<file path="src/rtl/layer_pingpong_buffer_control.sv">
// Ping-pong feature buffer controller between two CNN layers.
// Sequences former (writer) and next (reader) passes over two banks.
//
// Ports:
//   clock, reset            rising-edge clock, sync active-high reset
//   enable                  permits new layer passes to start
//   layer_former_done       former pass done level (rising edge used)
//   layer_next_done         next pass done level (rising edge used)
//   former_rden/wren        former layer RAM controls, bit0=a bit1=b
//   former_address_a/b      former layer RAM addresses
//   next_rden               next layer RAM read enables
//   next_address_a/b        next layer RAM addresses
//   bank0_* / bank1_*       routed per-bank RAM controls
//   layer_former_reset      one-cycle pulse before a former pass
//   layer_former_enable     high while the former pass runs
//   layer_next_reset        one-cycle pulse before a next pass
//   layer_next_enable       high while the next pass runs
//   next_bank_sel           bank the next layer reads (rd_ptr)
//   bank_full               bit i set: bank i holds a full map
module layer_pingpong_buffer_control #(
  parameter int ADDR_WIDTH = 9
) (
  input  logic                  clock,
  input  logic                  reset,
  input  logic                  enable,
  input  logic                  layer_former_done,
  input  logic                  layer_next_done,
  input  logic [1:0]            former_rden,
  input  logic [1:0]            former_wren,
  input  logic [ADDR_WIDTH-1:0] former_address_a,
  input  logic [ADDR_WIDTH-1:0] former_address_b,
  input  logic [1:0]            next_rden,
  input  logic [ADDR_WIDTH-1:0] next_address_a,
  input  logic [ADDR_WIDTH-1:0] next_address_b,
  output logic [1:0]            bank0_rden,
  output logic [1:0]            bank0_wren,
  output logic [ADDR_WIDTH-1:0] bank0_address_a,
  output logic [ADDR_WIDTH-1:0] bank0_address_b,
  output logic [1:0]            bank1_rden,
  output logic [1:0]            bank1_wren,
  output logic [ADDR_WIDTH-1:0] bank1_address_a,
  output logic [ADDR_WIDTH-1:0] bank1_address_b,
  output logic                  layer_former_enable,
  output logic                  layer_former_reset,
  output logic                  layer_next_enable,
  output logic                  layer_next_reset,
  output logic                  next_bank_sel,
  output logic [1:0]            bank_full
);

  typedef enum logic [1:0] {
    F_IDLE  = 2'd0,
    F_RESET = 2'd1,
    F_RUN   = 2'd2
  } f_state_t;

  typedef enum logic [1:0] {
    N_IDLE  = 2'd0,
    N_RESET = 2'd1,
    N_RUN   = 2'd2
  } n_state_t;

  f_state_t f_state, f_state_nx;
  n_state_t n_state, n_state_nx;

  logic       wr_ptr, wr_ptr_nx;
  logic       rd_ptr, rd_ptr_nx;
  logic [1:0] full_nx;
  logic       former_done_d;
  logic       next_done_d;
  logic       f_fin;
  logic       n_fin;

  // A pass finishes only on a done rising edge seen while running.
  assign f_fin = (f_state == F_RUN) &&
                 layer_former_done && !former_done_d;
  assign n_fin = (n_state == N_RUN) &&
                 layer_next_done && !next_done_d;

  always_ff @(posedge clock) begin
    if (reset) begin
      f_state       <= F_IDLE;
      n_state       <= N_IDLE;
      wr_ptr        <= 1'b0;
      rd_ptr        <= 1'b0;
      bank_full     <= 2'b00;
      former_done_d <= 1'b0;
      next_done_d   <= 1'b0;
    end else begin
      f_state       <= f_state_nx;
      n_state       <= n_state_nx;
      wr_ptr        <= wr_ptr_nx;
      rd_ptr        <= rd_ptr_nx;
      bank_full     <= full_nx;
      former_done_d <= layer_former_done;
      next_done_d   <= layer_next_done;
    end
  end

  always_comb begin
    f_state_nx = f_state;
    wr_ptr_nx  = wr_ptr;
    unique case (f_state)
      F_IDLE: begin
        if (enable && !bank_full[wr_ptr])
          f_state_nx = F_RESET;
      end
      F_RESET: f_state_nx = F_RUN;
      F_RUN: begin
        if (f_fin) begin
          f_state_nx = F_IDLE;
          wr_ptr_nx  = ~wr_ptr;
        end
      end
      default: f_state_nx = F_IDLE;
    endcase
  end

  always_comb begin
    n_state_nx = n_state;
    rd_ptr_nx  = rd_ptr;
    unique case (n_state)
      N_IDLE: begin
        if (enable && bank_full[rd_ptr])
          n_state_nx = N_RESET;
      end
      N_RESET: n_state_nx = N_RUN;
      N_RUN: begin
        if (n_fin) begin
          n_state_nx = N_IDLE;
          rd_ptr_nx  = ~rd_ptr;
        end
      end
      default: n_state_nx = N_IDLE;
    endcase
  end

  // Set and clear always target different banks when both fire.
  always_comb begin
    full_nx = bank_full;
    if (f_fin) full_nx[wr_ptr] = 1'b1;
    if (n_fin) full_nx[rd_ptr] = 1'b0;
  end

  assign layer_former_reset  = (f_state == F_RESET);
  assign layer_former_enable = (f_state == F_RUN);
  assign layer_next_reset    = (n_state == N_RESET);
  assign layer_next_enable   = (n_state == N_RUN);
  assign next_bank_sel       = rd_ptr;

  // The reader never writes; idle banks see all-zero controls.
  always_comb begin
    bank0_rden      = 2'b00;
    bank0_wren      = 2'b00;
    bank0_address_a = '0;
    bank0_address_b = '0;
    bank1_rden      = 2'b00;
    bank1_wren      = 2'b00;
    bank1_address_a = '0;
    bank1_address_b = '0;
    if (n_state == N_RUN) begin
      if (!rd_ptr) begin
        bank0_rden      = next_rden;
        bank0_address_a = next_address_a;
        bank0_address_b = next_address_b;
      end else begin
        bank1_rden      = next_rden;
        bank1_address_a = next_address_a;
        bank1_address_b = next_address_b;
      end
    end
    if (f_state == F_RUN) begin
      if (!wr_ptr) begin
        bank0_rden      = former_rden;
        bank0_wren      = former_wren;
        bank0_address_a = former_address_a;
        bank0_address_b = former_address_b;
      end else begin
        bank1_rden      = former_rden;
        bank1_wren      = former_wren;
        bank1_address_a = former_address_a;
        bank1_address_b = former_address_b;
      end
    end
  end

  // Writer and reader must never share a bank.
  always_ff @(posedge clock) begin
    if (!reset) begin
      assert (!((f_state == F_RUN) && (n_state == N_RUN) &&
                (wr_ptr == rd_ptr)))
        else $error("bank conflict wr_ptr == rd_ptr");
    end
  end

endmodule

</file>
<file path="config.mk">
export PLATFORM = asap7
export DESIGN_NAME = layer_pingpong_buffer_control
export DESIGN_NICKNAME = d
export VERILOG_FILES = /design/src/rtl/layer_pingpong_buffer_control.sv
export SDC_FILE = /design/constraint.sdc
export NUM_CORES = 1
export LEC_CHECK = 0
export BUFFER_PORTS_ARGS = -buffer_cell BUFx4_ASAP7_75t_R
export CORE_UTILIZATION = 51
export CORNER = TC
export DETAILED_ROUTE_END_ITERATION = 10
export PLACE_DENSITY_LB_ADDON = 0.05
export SYNTH_ARGS = -nofsm -noshare
export SYNTH_HDL_FRONTEND = slang
export SYNTH_SLANG_ARGS = --single-unit
</file>
<file path="constraint.sdc">
# times in ps, capacitances in fF
create_clock -name clock -period 430 [get_ports clock]
set_input_delay 86 -clock clock [delete_from_list [all_inputs] [get_ports clock]]
set_output_delay 86 -clock clock [all_outputs]
set_load 2 [all_outputs]
</file>
# Yosys cells after proc, flatten, opt, wreduce, memory -nomap -nowiden
# Index checks and enable logic that the tools add are counted.
# word_totals
n_memories	0
latchBits	0
rom_bits	0
reg_bits	10
out_inout_bits	51
mem_bits_rw	0
inputBits	47
# op_classes
order_cmp	4
eq_ne	8
n_shift	0
bitwise_logic	5
n_reduce_logical	17
div_mod_pow	0
addsub	0
mux	44
multipliers	0
# op_table
operator	n
$mux 9	16
$mux 2	18
$pmux 2 s3	2
$logic_and 1x1->1	8
$reduce_and 2->1	4
$mux 1	6
$eq 2x1->1 const B	2
$eq 2x2->1 const B	2
$logic_not 2->1	2
$lt 1x2->1 const B	2
$ne 2x1->1 const B	2
$ne 2x2->1 const B	2
$logic_not 1->1	3
$and 2x2->2	1
$demux 1 s1	2
$ge 1x1->1 const B	2
$not 1->1	2
$not 2->2	1
$or 2x2->2	1

# Depth between registers and ports, before layout
# Gate-level depths: netlist (run 1).
# logic_depth
ltp_word	8
mapped_depth	5
mapped_depth_nobuf	3

# Worst setup path after synthesis (run 1)
# OpenSTA, ideal clock, no wires.
# synth_path
path_kind	flip-flop to output port
startpoint	register f_state[1]
endpoint	output bank0_address_a[0]
arrival_time_ps	179.7
path_stages_with_launch	5
required_ps	344.0
path_slack_ps	164.3
path_cell_list	DFFHQNx1 INVx2 BUFx3 AND4x1 AO31x2
# synth_between
elab_chain_len	2
# synth_lines
item	line	source
start, declared	63	f_state_t f_state, f_state_nx;
start signal, assigned	90	f_state <= f_state_nx;
$eq 2x2->1	172	if (f_state == F_RUN) begin
$mux 9	172	
end, declared	37	output logic [ADDR_WIDTH-1:0] bank0_address_a,
# No other way between the ends.

# Worst setup path in the final report (run 1)
# layout_path
startpoint	register f_state[1]
endpoint	output bank1_address_b[6]
# layout_between
elab_chain_len	2
# layout_lines
item	line	source
$eq 2x2->1	172	
$mux 9	172	
end, declared	42	output logic [ADDR_WIDTH-1:0] bank1_address_b,
# No other way between the ends.

==> impl_metrics.py, run 1 <==
metrics = {
    "pwr": {
        "p_leak_nw": 36.1,
        "power_mw": 0.0915,
        "power.density_nw_per_um2": 2790,
        "ir_drop_mv": 0.870,
    },
    "setup_path": {
        "path_max_fanout": 44,
        "cp.required_ps": 344,
        "crit_type": "flip-flop to output port",
        "endpoint_kind": "output port",
        "arrival_ps": 300,
        "cp-start-kind": "flip-flop",
    },
    "run_status": {
        "status": "finished clean",
    },
    "timing": {
        "max_freq_mhz": 2590,
        "setup_tns_ps": 0,
        "worst-slew-pin-transition_ps": 145,
        "grt_setup_unrepaired": "false",
        "relSlewSlack": 0.548,
        "timing.final.crit_period_ps": 386,
        "hold_violations": 0,
        "slew_violations": 0,
        "finalCritPeriodShare": 0.898,
        "skew_ps": 2.59,
        "finalSetupViolCount": 0,
    },
    "finish": {
        "post-route-util": 0.763,
        "drive_gt1_frac": 0.686,
        "layout_commonest_cell": "BUFx4",
        "mostFrequentLayoutCells": "97 x BUFx4, 42 x AND4x1, 41 x AO31x2, 10 x DFFHQNx1, 9 x AND2x2",
        "synthToLayoutAreaGrowth_pct": 44.2,
        "antenna_cells": 0,
        "nets": 293,
        "instances_no_fill": 293,
    },
    "die": {
        "die_h_um": 8.68,
        "initial_core_util": 0.529,
        "coreArea_um2": 43.0,
        "io_pins": 98,
        "dieArea_um2": 75.3,
        "num_rows": 24,
        "die_width_um": 8.68,
    },
    "clocking": {
        "cts_tree": "built",
        "cts-htree-levels": 1,
        "cts_hold_buf": 0,
        "clock-sinks": 10,
        "cts_buffers": 3,
        "clk_path_buf_depth": 2,
        "cts.clk_slew.worst_paths_ps": 22,
        "clk_latency_ps": 40,
        "clockRootBuffer": "BUFx2",
        "ctsResizeCount": 0,
        "cts_setup_buffers": 0,
    },
    "synthesis": {
        "ys_warn_count": 1,
        "synth_xor_area_frac": 0,
        "synth.net_count": 207,
        "synth_comb_area_leader": "compound AO/OA/AOI/OAI gates",
        "ys_ff_latch": 10,
        "synth_area_um2": 22.8,
        "synth_compound_area_frac": 0.461,
        "synth_simple_gate_area_frac": 0.297,
        "synthesis.instances": 160,
        "synth_fa_ha_area_frac": 0,
        "seq_area_frac_synth": 0.128,
        "avgSynthCellArea_um2": 0.142,
        "ys_types": 20,
    },
    "routing": {
        "ant_nets": 0,
        "drc": 0,
        "drt-initial-drc-count": 55,
        "vias": 2076,
        "viasPerCell": 7.09,
        "wl_um": 593,
        "first_pass_iters": 2,
        "wl_per_cell_um": 2.02,
    },
    "placed_design": {
        "port_buffers": 97,
        "dp_hpwl_um": 459,
        "dp_cells": 289,
        "place_congestion": 0.508,
    },
    "global_route": {
        "grt_pass1_wl_um": 917,
        "grt_max_degree": 46,
        "gr-usage-all-layers": 0.0935,
        "grt_pass1_vias": 2006,
        "grt_overflow": 0,
    },
    "worst_hold_path": {
        "hold_path.class": "primary input to flip-flop",
    },
    "run": {
        "maxCapViolations": 0,
    },
}
path summary, 6_finish.rpt:
check	to	slack (ps)	depth (start not counted)	from
hold reg to reg	n_state[0]$_SDFFE_PP0P_	77	1	n_state[1]$_SDFFE_PP0P_
setup reg to reg	bank_full[0]$_SDFF_PP0_	184	3	f_state[1]$_SDFFE_PP0P_
hold / removal	next_done_d$_SDFF_PP0_	73	2	layer_next_done
setup / recovery	bank1_address_b[6]	44	4	f_state[1]$_SDFFE_PP0P_
synthesized netlist by cell type, drive strengths merged:
cell	instances	area (µm²)
OR3	2	0.204
NAND2	2	0.175
NOR2	5	0.437
DFFHQN	10	2.92
OA21	3	0.306
OR4	2	0.204
AND3	5	0.437
AO31	41	9.56
AND4	42	4.29
BUF	21	2.01
OA211	2	0.233
AO21	2	0.175
AND5	2	0.233
AND2	9	0.787
INV	11	0.569
OA31	1	0.219
power breakdown:
| part | internal (mW) | switching, mW |
|---|---|---|
| registers | 0.0286 | 0.00111 |
| logic | 0.0211 | 0.0191 |
| clock network | 0.0114 | 0.0102 |
worst max-delay path, stage by stage, from the launching register on:
cell,delay (ps)
DFFHQNx1,72
INVx2,78
AND4x1,53
AO31x2,26
BUFx4,25
layout make-up:
type / count / area, µm²
inverter: 11 / 0.569
timing repair buffer: 102 / 10.3
clock buffer: 4 / 0.335
sequential: 10 / 2.92
multi-input combinational: 118 / 17.3
fill: 231 / 10.2
tap: 48 / 1.40
flip-flops by register name, indices dropped and copies added, names as in the netlist:
| register | cells |
|---|---|
| bank_full | 2 |
| former_done_d | 1 |
| n_state | 2 |
| next_done_d | 1 |
| next_bank_sel | 1 |
| f_state | 2 |
| wr_ptr | 1 |
per-stage QoR:
step / worst slack, ps / cell area, µm² / hold slack [ps]
2_1_floorplan: 164 / 22.8 / 71.0
3_3_place_gp: 100 / 32.5 / 74.7
3_5_place_dp: 93.9 / 32.5 / 76.6
4_1_cts: 46.1 / 32.8 / 73.4
5_1_grt: 35.5 / 32.8 / 71.6
6_report: 44.0 / 32.8 / 72.9
kinds of logic (layout without fill, tap and decap cells):
logic type,count (synthesis),after routing
compound gates,49,49
buf+inv,32,117
flops,10,10
simple gates,69,69
routing by layer:
layer	global-route usage	wire length [µm]	vias up	share of wire
M7	0	0	-	0
M6	0	0	0	0
M5	0.0351	37	0	0.062
M4	0.0259	56	53	0.094
M3	0.197	283	141	0.48
M2	0.194	215	1071	0.36
M1	-	-	811	-
Note: power is estimated with default switching activity, not from simulation.
==> run 2, diff against run 1 <==
- REMOVE_ABC_BUFFERS: unset -> 1
==> run 2 against run 1 <==
Compared with the run above:
- total power shrank 5.6%
- cell area shrank 0.62%
- sequential power is essentially flat
- clock power shrank 24%
- wire length shrank 2.0%
- die area is the same
- largest power group unchanged
==> impl_metrics.py, run 2 (same netlist as run 1, synthesis figures left out) <==
metrics = {
    "timing": {
        "setup_ws_ps": 39.6,
        "grt_setup_unrepaired": "false",
        "hold_violations": 0,
        "worst-slew-pin-transition_ps": 157,
        "setup_tns_ps": 0,
        "skew_ps": 2.66,
        "relSlewSlack": 0.510,
        "slew_violations": 0,
        "timing.final.crit_period_ps": 390,
        "finalCritPeriodShare": 0.908,
        "max_freq_mhz": 2560,
        "finalSetupViolCount": 0,
    },
    "routing": {
        "drc": 0,
        "ant_nets": 0,
        "viasPerCell": 6.88,
        "first_pass_iters": 2,
        "wl_per_cell_um": 2.00,
        "vias": 2003,
        "wl_um": 581,
        "drt-initial-drc-count": 12,
    },
    "die": {
        "die_h_um": 8.68,
        "initial_core_util": 0.529,
        "coreArea_um2": 43.0,
        "num_rows": 24,
        "io_pins": 98,
        "die_width_um": 8.68,
        "dieArea_um2": 75.3,
    },
    "pwr": {
        "power.density_nw_per_um2": 2650,
        "ir_drop_mv": 0.712,
        "p_leak_nw": 35.8,
        "power_mw": 0.0864,
    },
    "global_route": {
        "grt_pass1_wl_um": 908,
        "grt_max_degree": 46,
        "gr-usage-all-layers": 0.0921,
        "grt_pass1_vias": 1922,
        "grt_overflow": 0,
    },
    "finish": {
        "drive_gt1_frac": 0.683,
        "layout_commonest_cell": "BUFx4",
        "instances_no_fill": 291,
        "final_area_um2": 32.6,
        "top_regs": "bank_full x2, f_state x2, n_state x2",
        "nFillCells": 209,
        "mostFrequentLayoutCells": "97 x BUFx4, 42 x AND4x1, 41 x AO31x2, 10 x DFFHQNx1, 9 x AND2x2",
        "nets": 292,
        "synthToLayoutAreaGrowth_pct": 43.3,
        "antenna_cells": 0,
    },
    "placed_design": {
        "preCtsSetupSlack_ps": 95.5,
        "dpl_cell_area_um2": 32.4,
        "dp_hpwl_um": 455,
        "dp_cells": 288,
        "place_congestion": 0.516,
        "port_buffers": 97,
    },
    "clocking": {
        "cts-htree-levels": 1,
        "cts_buffers": 3,
        "cts_hold_buf": 0,
        "ctsResizeCount": 0,
        "clk_path_buf_depth": 2,
        "clockRootBuffer": "BUFx2",
        "clk_latency_ps": 39,
        "cts_setup_buffers": 0,
        "clock-sinks": 10,
        "cts_tree": "built",
        "cts.clk_slew.worst_paths_ps": 20,
    },
    "setup_path": {
        "cp_slowest_cell": "DFFHQNx1",
        "critPathBufInv": 2,
        "cp-start-kind": "flip-flop",
        "r2r_slack_ps": 191,
        "crit_family": "buffers and inverters",
        "cp.required_ps": 344,
        "endpoint_kind": "output port",
        "cp_cell_sequence": "INVx2 -> AND4x1 -> AO31x2 -> BUFx4",
        "path_max_fanout": 44,
        "arrival_ps": 304,
        "slowest_delay_ps": 71,
        "crit_type": "flip-flop to output port",
    },
    "run_status": {
        "status": "finished clean",
    },
    "run": {
        "maxCapViolations": 0,
    },
    "worst_hold_path": {
        "hold_path.class": "primary input to flip-flop",
    },
}
==> run 2: power breakdown <==
part / leakage [nW] / internal, mW / switching, mW
Clock: 0.205 / 0.00719 / 0.00915
Combinational: 33.4 / 0.0210 / 0.0193
Sequential: 2.22 / 0.0287 / 0.00104
==> run 2: layer usage <==
metal,routed length [µm],GRT usage,vias up,share of wire
M4,60,0.0400,50,0.10
M2,209,0.191,1005,0.36
M1,-,-,808,-
M3,270,0.179,140,0.46
M6,0,0,0,0
M5,40,0.0396,0,0.069
M7,0,0,-,0
==> run 2: worst paths after layout <==
kind / start / to / cells past startpoint
setup / recovery: f_state[1]$_SDFFE_PP0P_ / bank1_address_a[5] / 4
hold / removal: layer_next_done / next_done_d$_SDFF_PP0_ / 2
setup reg to reg: f_state[1]$_SDFFE_PP0P_ / bank_full[0]$_SDFF_PP0_ / 3
hold reg to reg: f_state[1]$_SDFFE_PP0P_ / f_state[0]$_SDFFE_PP0P_ / 1
==> run 2: cell type report <==
cell class                 count  area, µm²  area share
timing repair buffer         101       10.2       0.314
inverter                      11      0.569      0.0174
multi-input combinational    118       17.3       0.529
sequential                    10       2.92      0.0894
clock buffer                   3      0.219     0.00671
tap                           48       1.40      0.0429
==> run 2: per-stage QoR <==
step / hold WS (ps) / util
2_1_floorplan: 71.0 / -
3_3_place_gp: 74.8 / 0.753
3_5_place_dp: 76.8 / 0.753
4_1_cts: 73.9 / 0.758
5_1_grt: 71.5 / 0.758
6_report: 74.5 / 0.758
==> run 3, diff against run 2 <==
- clock period: 430 -> 490 ps (I/O delays scaled with it)
==> run 3 against run 2 <==
Compared with the run above:
- clock skew fell by 0.19 ps
- sequential share of layout area fell by 0.056 points
- via count rose by 0.65%
- flip-flop and latch count did not move
- critical path depth did not move
- highest routed layer unchanged
- core utilization rose by 0.47 points
==> impl_metrics.py, run 3 (same netlist as run 1, synthesis figures left out) <==
metrics = {
    "die": {
        "io_pins": 98,
        "die_h_um": 8.68,
        "coreArea_um2": 43.0,
        "num_rows": 24,
        "initial_core_util": 0.529,
        "die_width_um": 8.68,
        "dieArea_um2": 75.3,
    },
    "clocking": {
        "cts_hold_buf": 0,
        "cts_buffers": 3,
        "cts-htree-levels": 1,
        "cts_setup_buffers": 0,
        "clockRootBuffer": "BUFx2",
        "clock-sinks": 10,
        "clk_path_buf_depth": 2,
        "ctsResizeCount": 0,
        "clk_latency_ps": 41,
        "cts_tree": "built",
        "cts.clk_slew.worst_paths_ps": 22,
    },
    "setup_path": {
        "cp.required_ps": 392,
        "reg2reg_from": "f_state[1]$_SDFFE_PP0P_",
        "cp_cell_sequence": "INVx2 -> AND4x1 -> AO31x2 -> BUFx4",
        "arrival_ps": 306,
        "slowest_delay_ps": 75,
        "critPathCapture": "bank0_address_a[2]",
        "cp_slowest_cell": "INVx2",
        "startpoint": "f_state[1]$_SDFFE_PP0P_",
        "cp-start-kind": "flip-flop",
        "r2r_slack_ps": 247,
        "critPathBufInv": 2,
        "crit_family": "buffers and inverters",
        "r2r_end": "bank_full[0]$_SDFF_PP0_",
        "endpoint_kind": "output port",
        "r2r_cells": 3,
        "cp.depth": 4,
        "crit_type": "flip-flop to output port",
        "path_max_fanout": 44,
    },
    "pwr": {
        "power_mw": 0.0808,
        "power.density_nw_per_um2": 2460,
        "p_leak_nw": 36.1,
        "ir_drop_mv": 0.970,
    },
    "global_route": {
        "grt_pass1_vias": 2000,
        "grt_pass1_wl_um": 963,
        "gr-usage-all-layers": 0.0971,
        "grt_overflow": 0,
        "grt_max_degree": 46,
    },
    "finish": {
        "instances_no_fill": 293,
        "nFillCells": 215,
        "synthToLayoutAreaGrowth_pct": 44.2,
        "drive_gt1_frac": 0.686,
        "post-route-util": 0.763,
        "layout_commonest_cell": "BUFx4",
        "final_area_um2": 32.8,
        "nets": 293,
        "mostFrequentLayoutCells": "97 x BUFx4, 42 x AND4x1, 41 x AO31x2, 10 x DFFHQNx1, 9 x AND2x2",
        "top_regs": "bank_full x2, f_state x2, n_state x2",
        "antenna_cells": 0,
    },
    "routing": {
        "drt-initial-drc-count": 12,
        "viasPerCell": 6.88,
        "vias": 2016,
        "wl_per_cell_um": 2.06,
        "wl_um": 604,
        "drc": 0,
        "ant_nets": 0,
        "first_pass_iters": 2,
    },
    "placed_design": {
        "preCtsSetupSlack_ps": 141,
        "dp_cells": 289,
        "dpl_cell_area_um2": 32.5,
        "dp_hpwl_um": 480,
        "place_congestion": 0.521,
        "port_buffers": 97,
    },
    "timing": {
        "setup_ws_ps": 86.4,
        "worst-slew-pin-transition_ps": 153,
        "slew_violations": 0,
        "finalCritPeriodShare": 0.824,
        "setup_tns_ps": 0,
        "finalSetupViolCount": 0,
        "grt_setup_unrepaired": "false",
        "holdWs_ps": 78.3,
        "hold_violations": 0,
        "skew_ps": 2.48,
        "timing.final.crit_period_ps": 404,
        "relSlewSlack": 0.523,
        "max_freq_mhz": 2480,
    },
    "run_status": {
        "status": "finished clean",
    },
    "worst_hold_path": {
        "hold_path.class": "flip-flop to flip-flop",
    },
    "run": {
        "maxCapViolations": 0,
    },
}
run 3: power by group:
group	switching, mW	internal, mW
Clock	0.00926	0.00998
Combinational	0.0169	0.0185
Sequential	0.00105	0.0251
Total	0.0272	0.0536
run 3: metal layers:
layer / track usage / vias to the layer above / wire, µm
M2: 0.199 / 1010 / 217
M6: 0 / 0 / 0
M4: 0.0351 / 48 / 52
M7: 0 / - / 0
M5: 0.0362 / 0 / 36
M1: - / 811 / -
M3: 0.200 / 147 / 298
run 3: worst min-delay path by stage:
| stage | from | endpoint | slack (ps) | cells past startpoint |
|---|---|---|---|---|
| global route | n_state[1]$_SDFFE_PP0P_ | n_state[0]$_SDFFE_PP0P_ | 82 | 1 |
| CTS | n_state[1]$_SDFFE_PP0P_ | n_state[0]$_SDFFE_PP0P_ | 78 | 1 |
| detailed placement | n_state[1]$_SDFFE_PP0P_ | n_state[0]$_SDFFE_PP0P_ | 78 | 1 |
| finish | n_state[1]$_SDFFE_PP0P_ | n_state[0]$_SDFFE_PP0P_ | 78 | 1 |
| floorplan | n_state[1]$_SDFFE_PP0P_ | n_state[0]$_SDFFE_PP0P_ | 71 | 1 |
| global placement | n_state[1]$_SDFFE_PP0P_ | n_state[0]$_SDFFE_PP0P_ | 76 | 1 |
run 3: cell type report:
class,instances,area [µm²],area share
inverter,11,0.569,0.0173
timing repair buffer,102,10.3,0.315
sequential,10,2.92,0.0888
clock buffer,4,0.335,0.0102
multi-input combinational,118,17.3,0.526
tap,48,1.40,0.0426
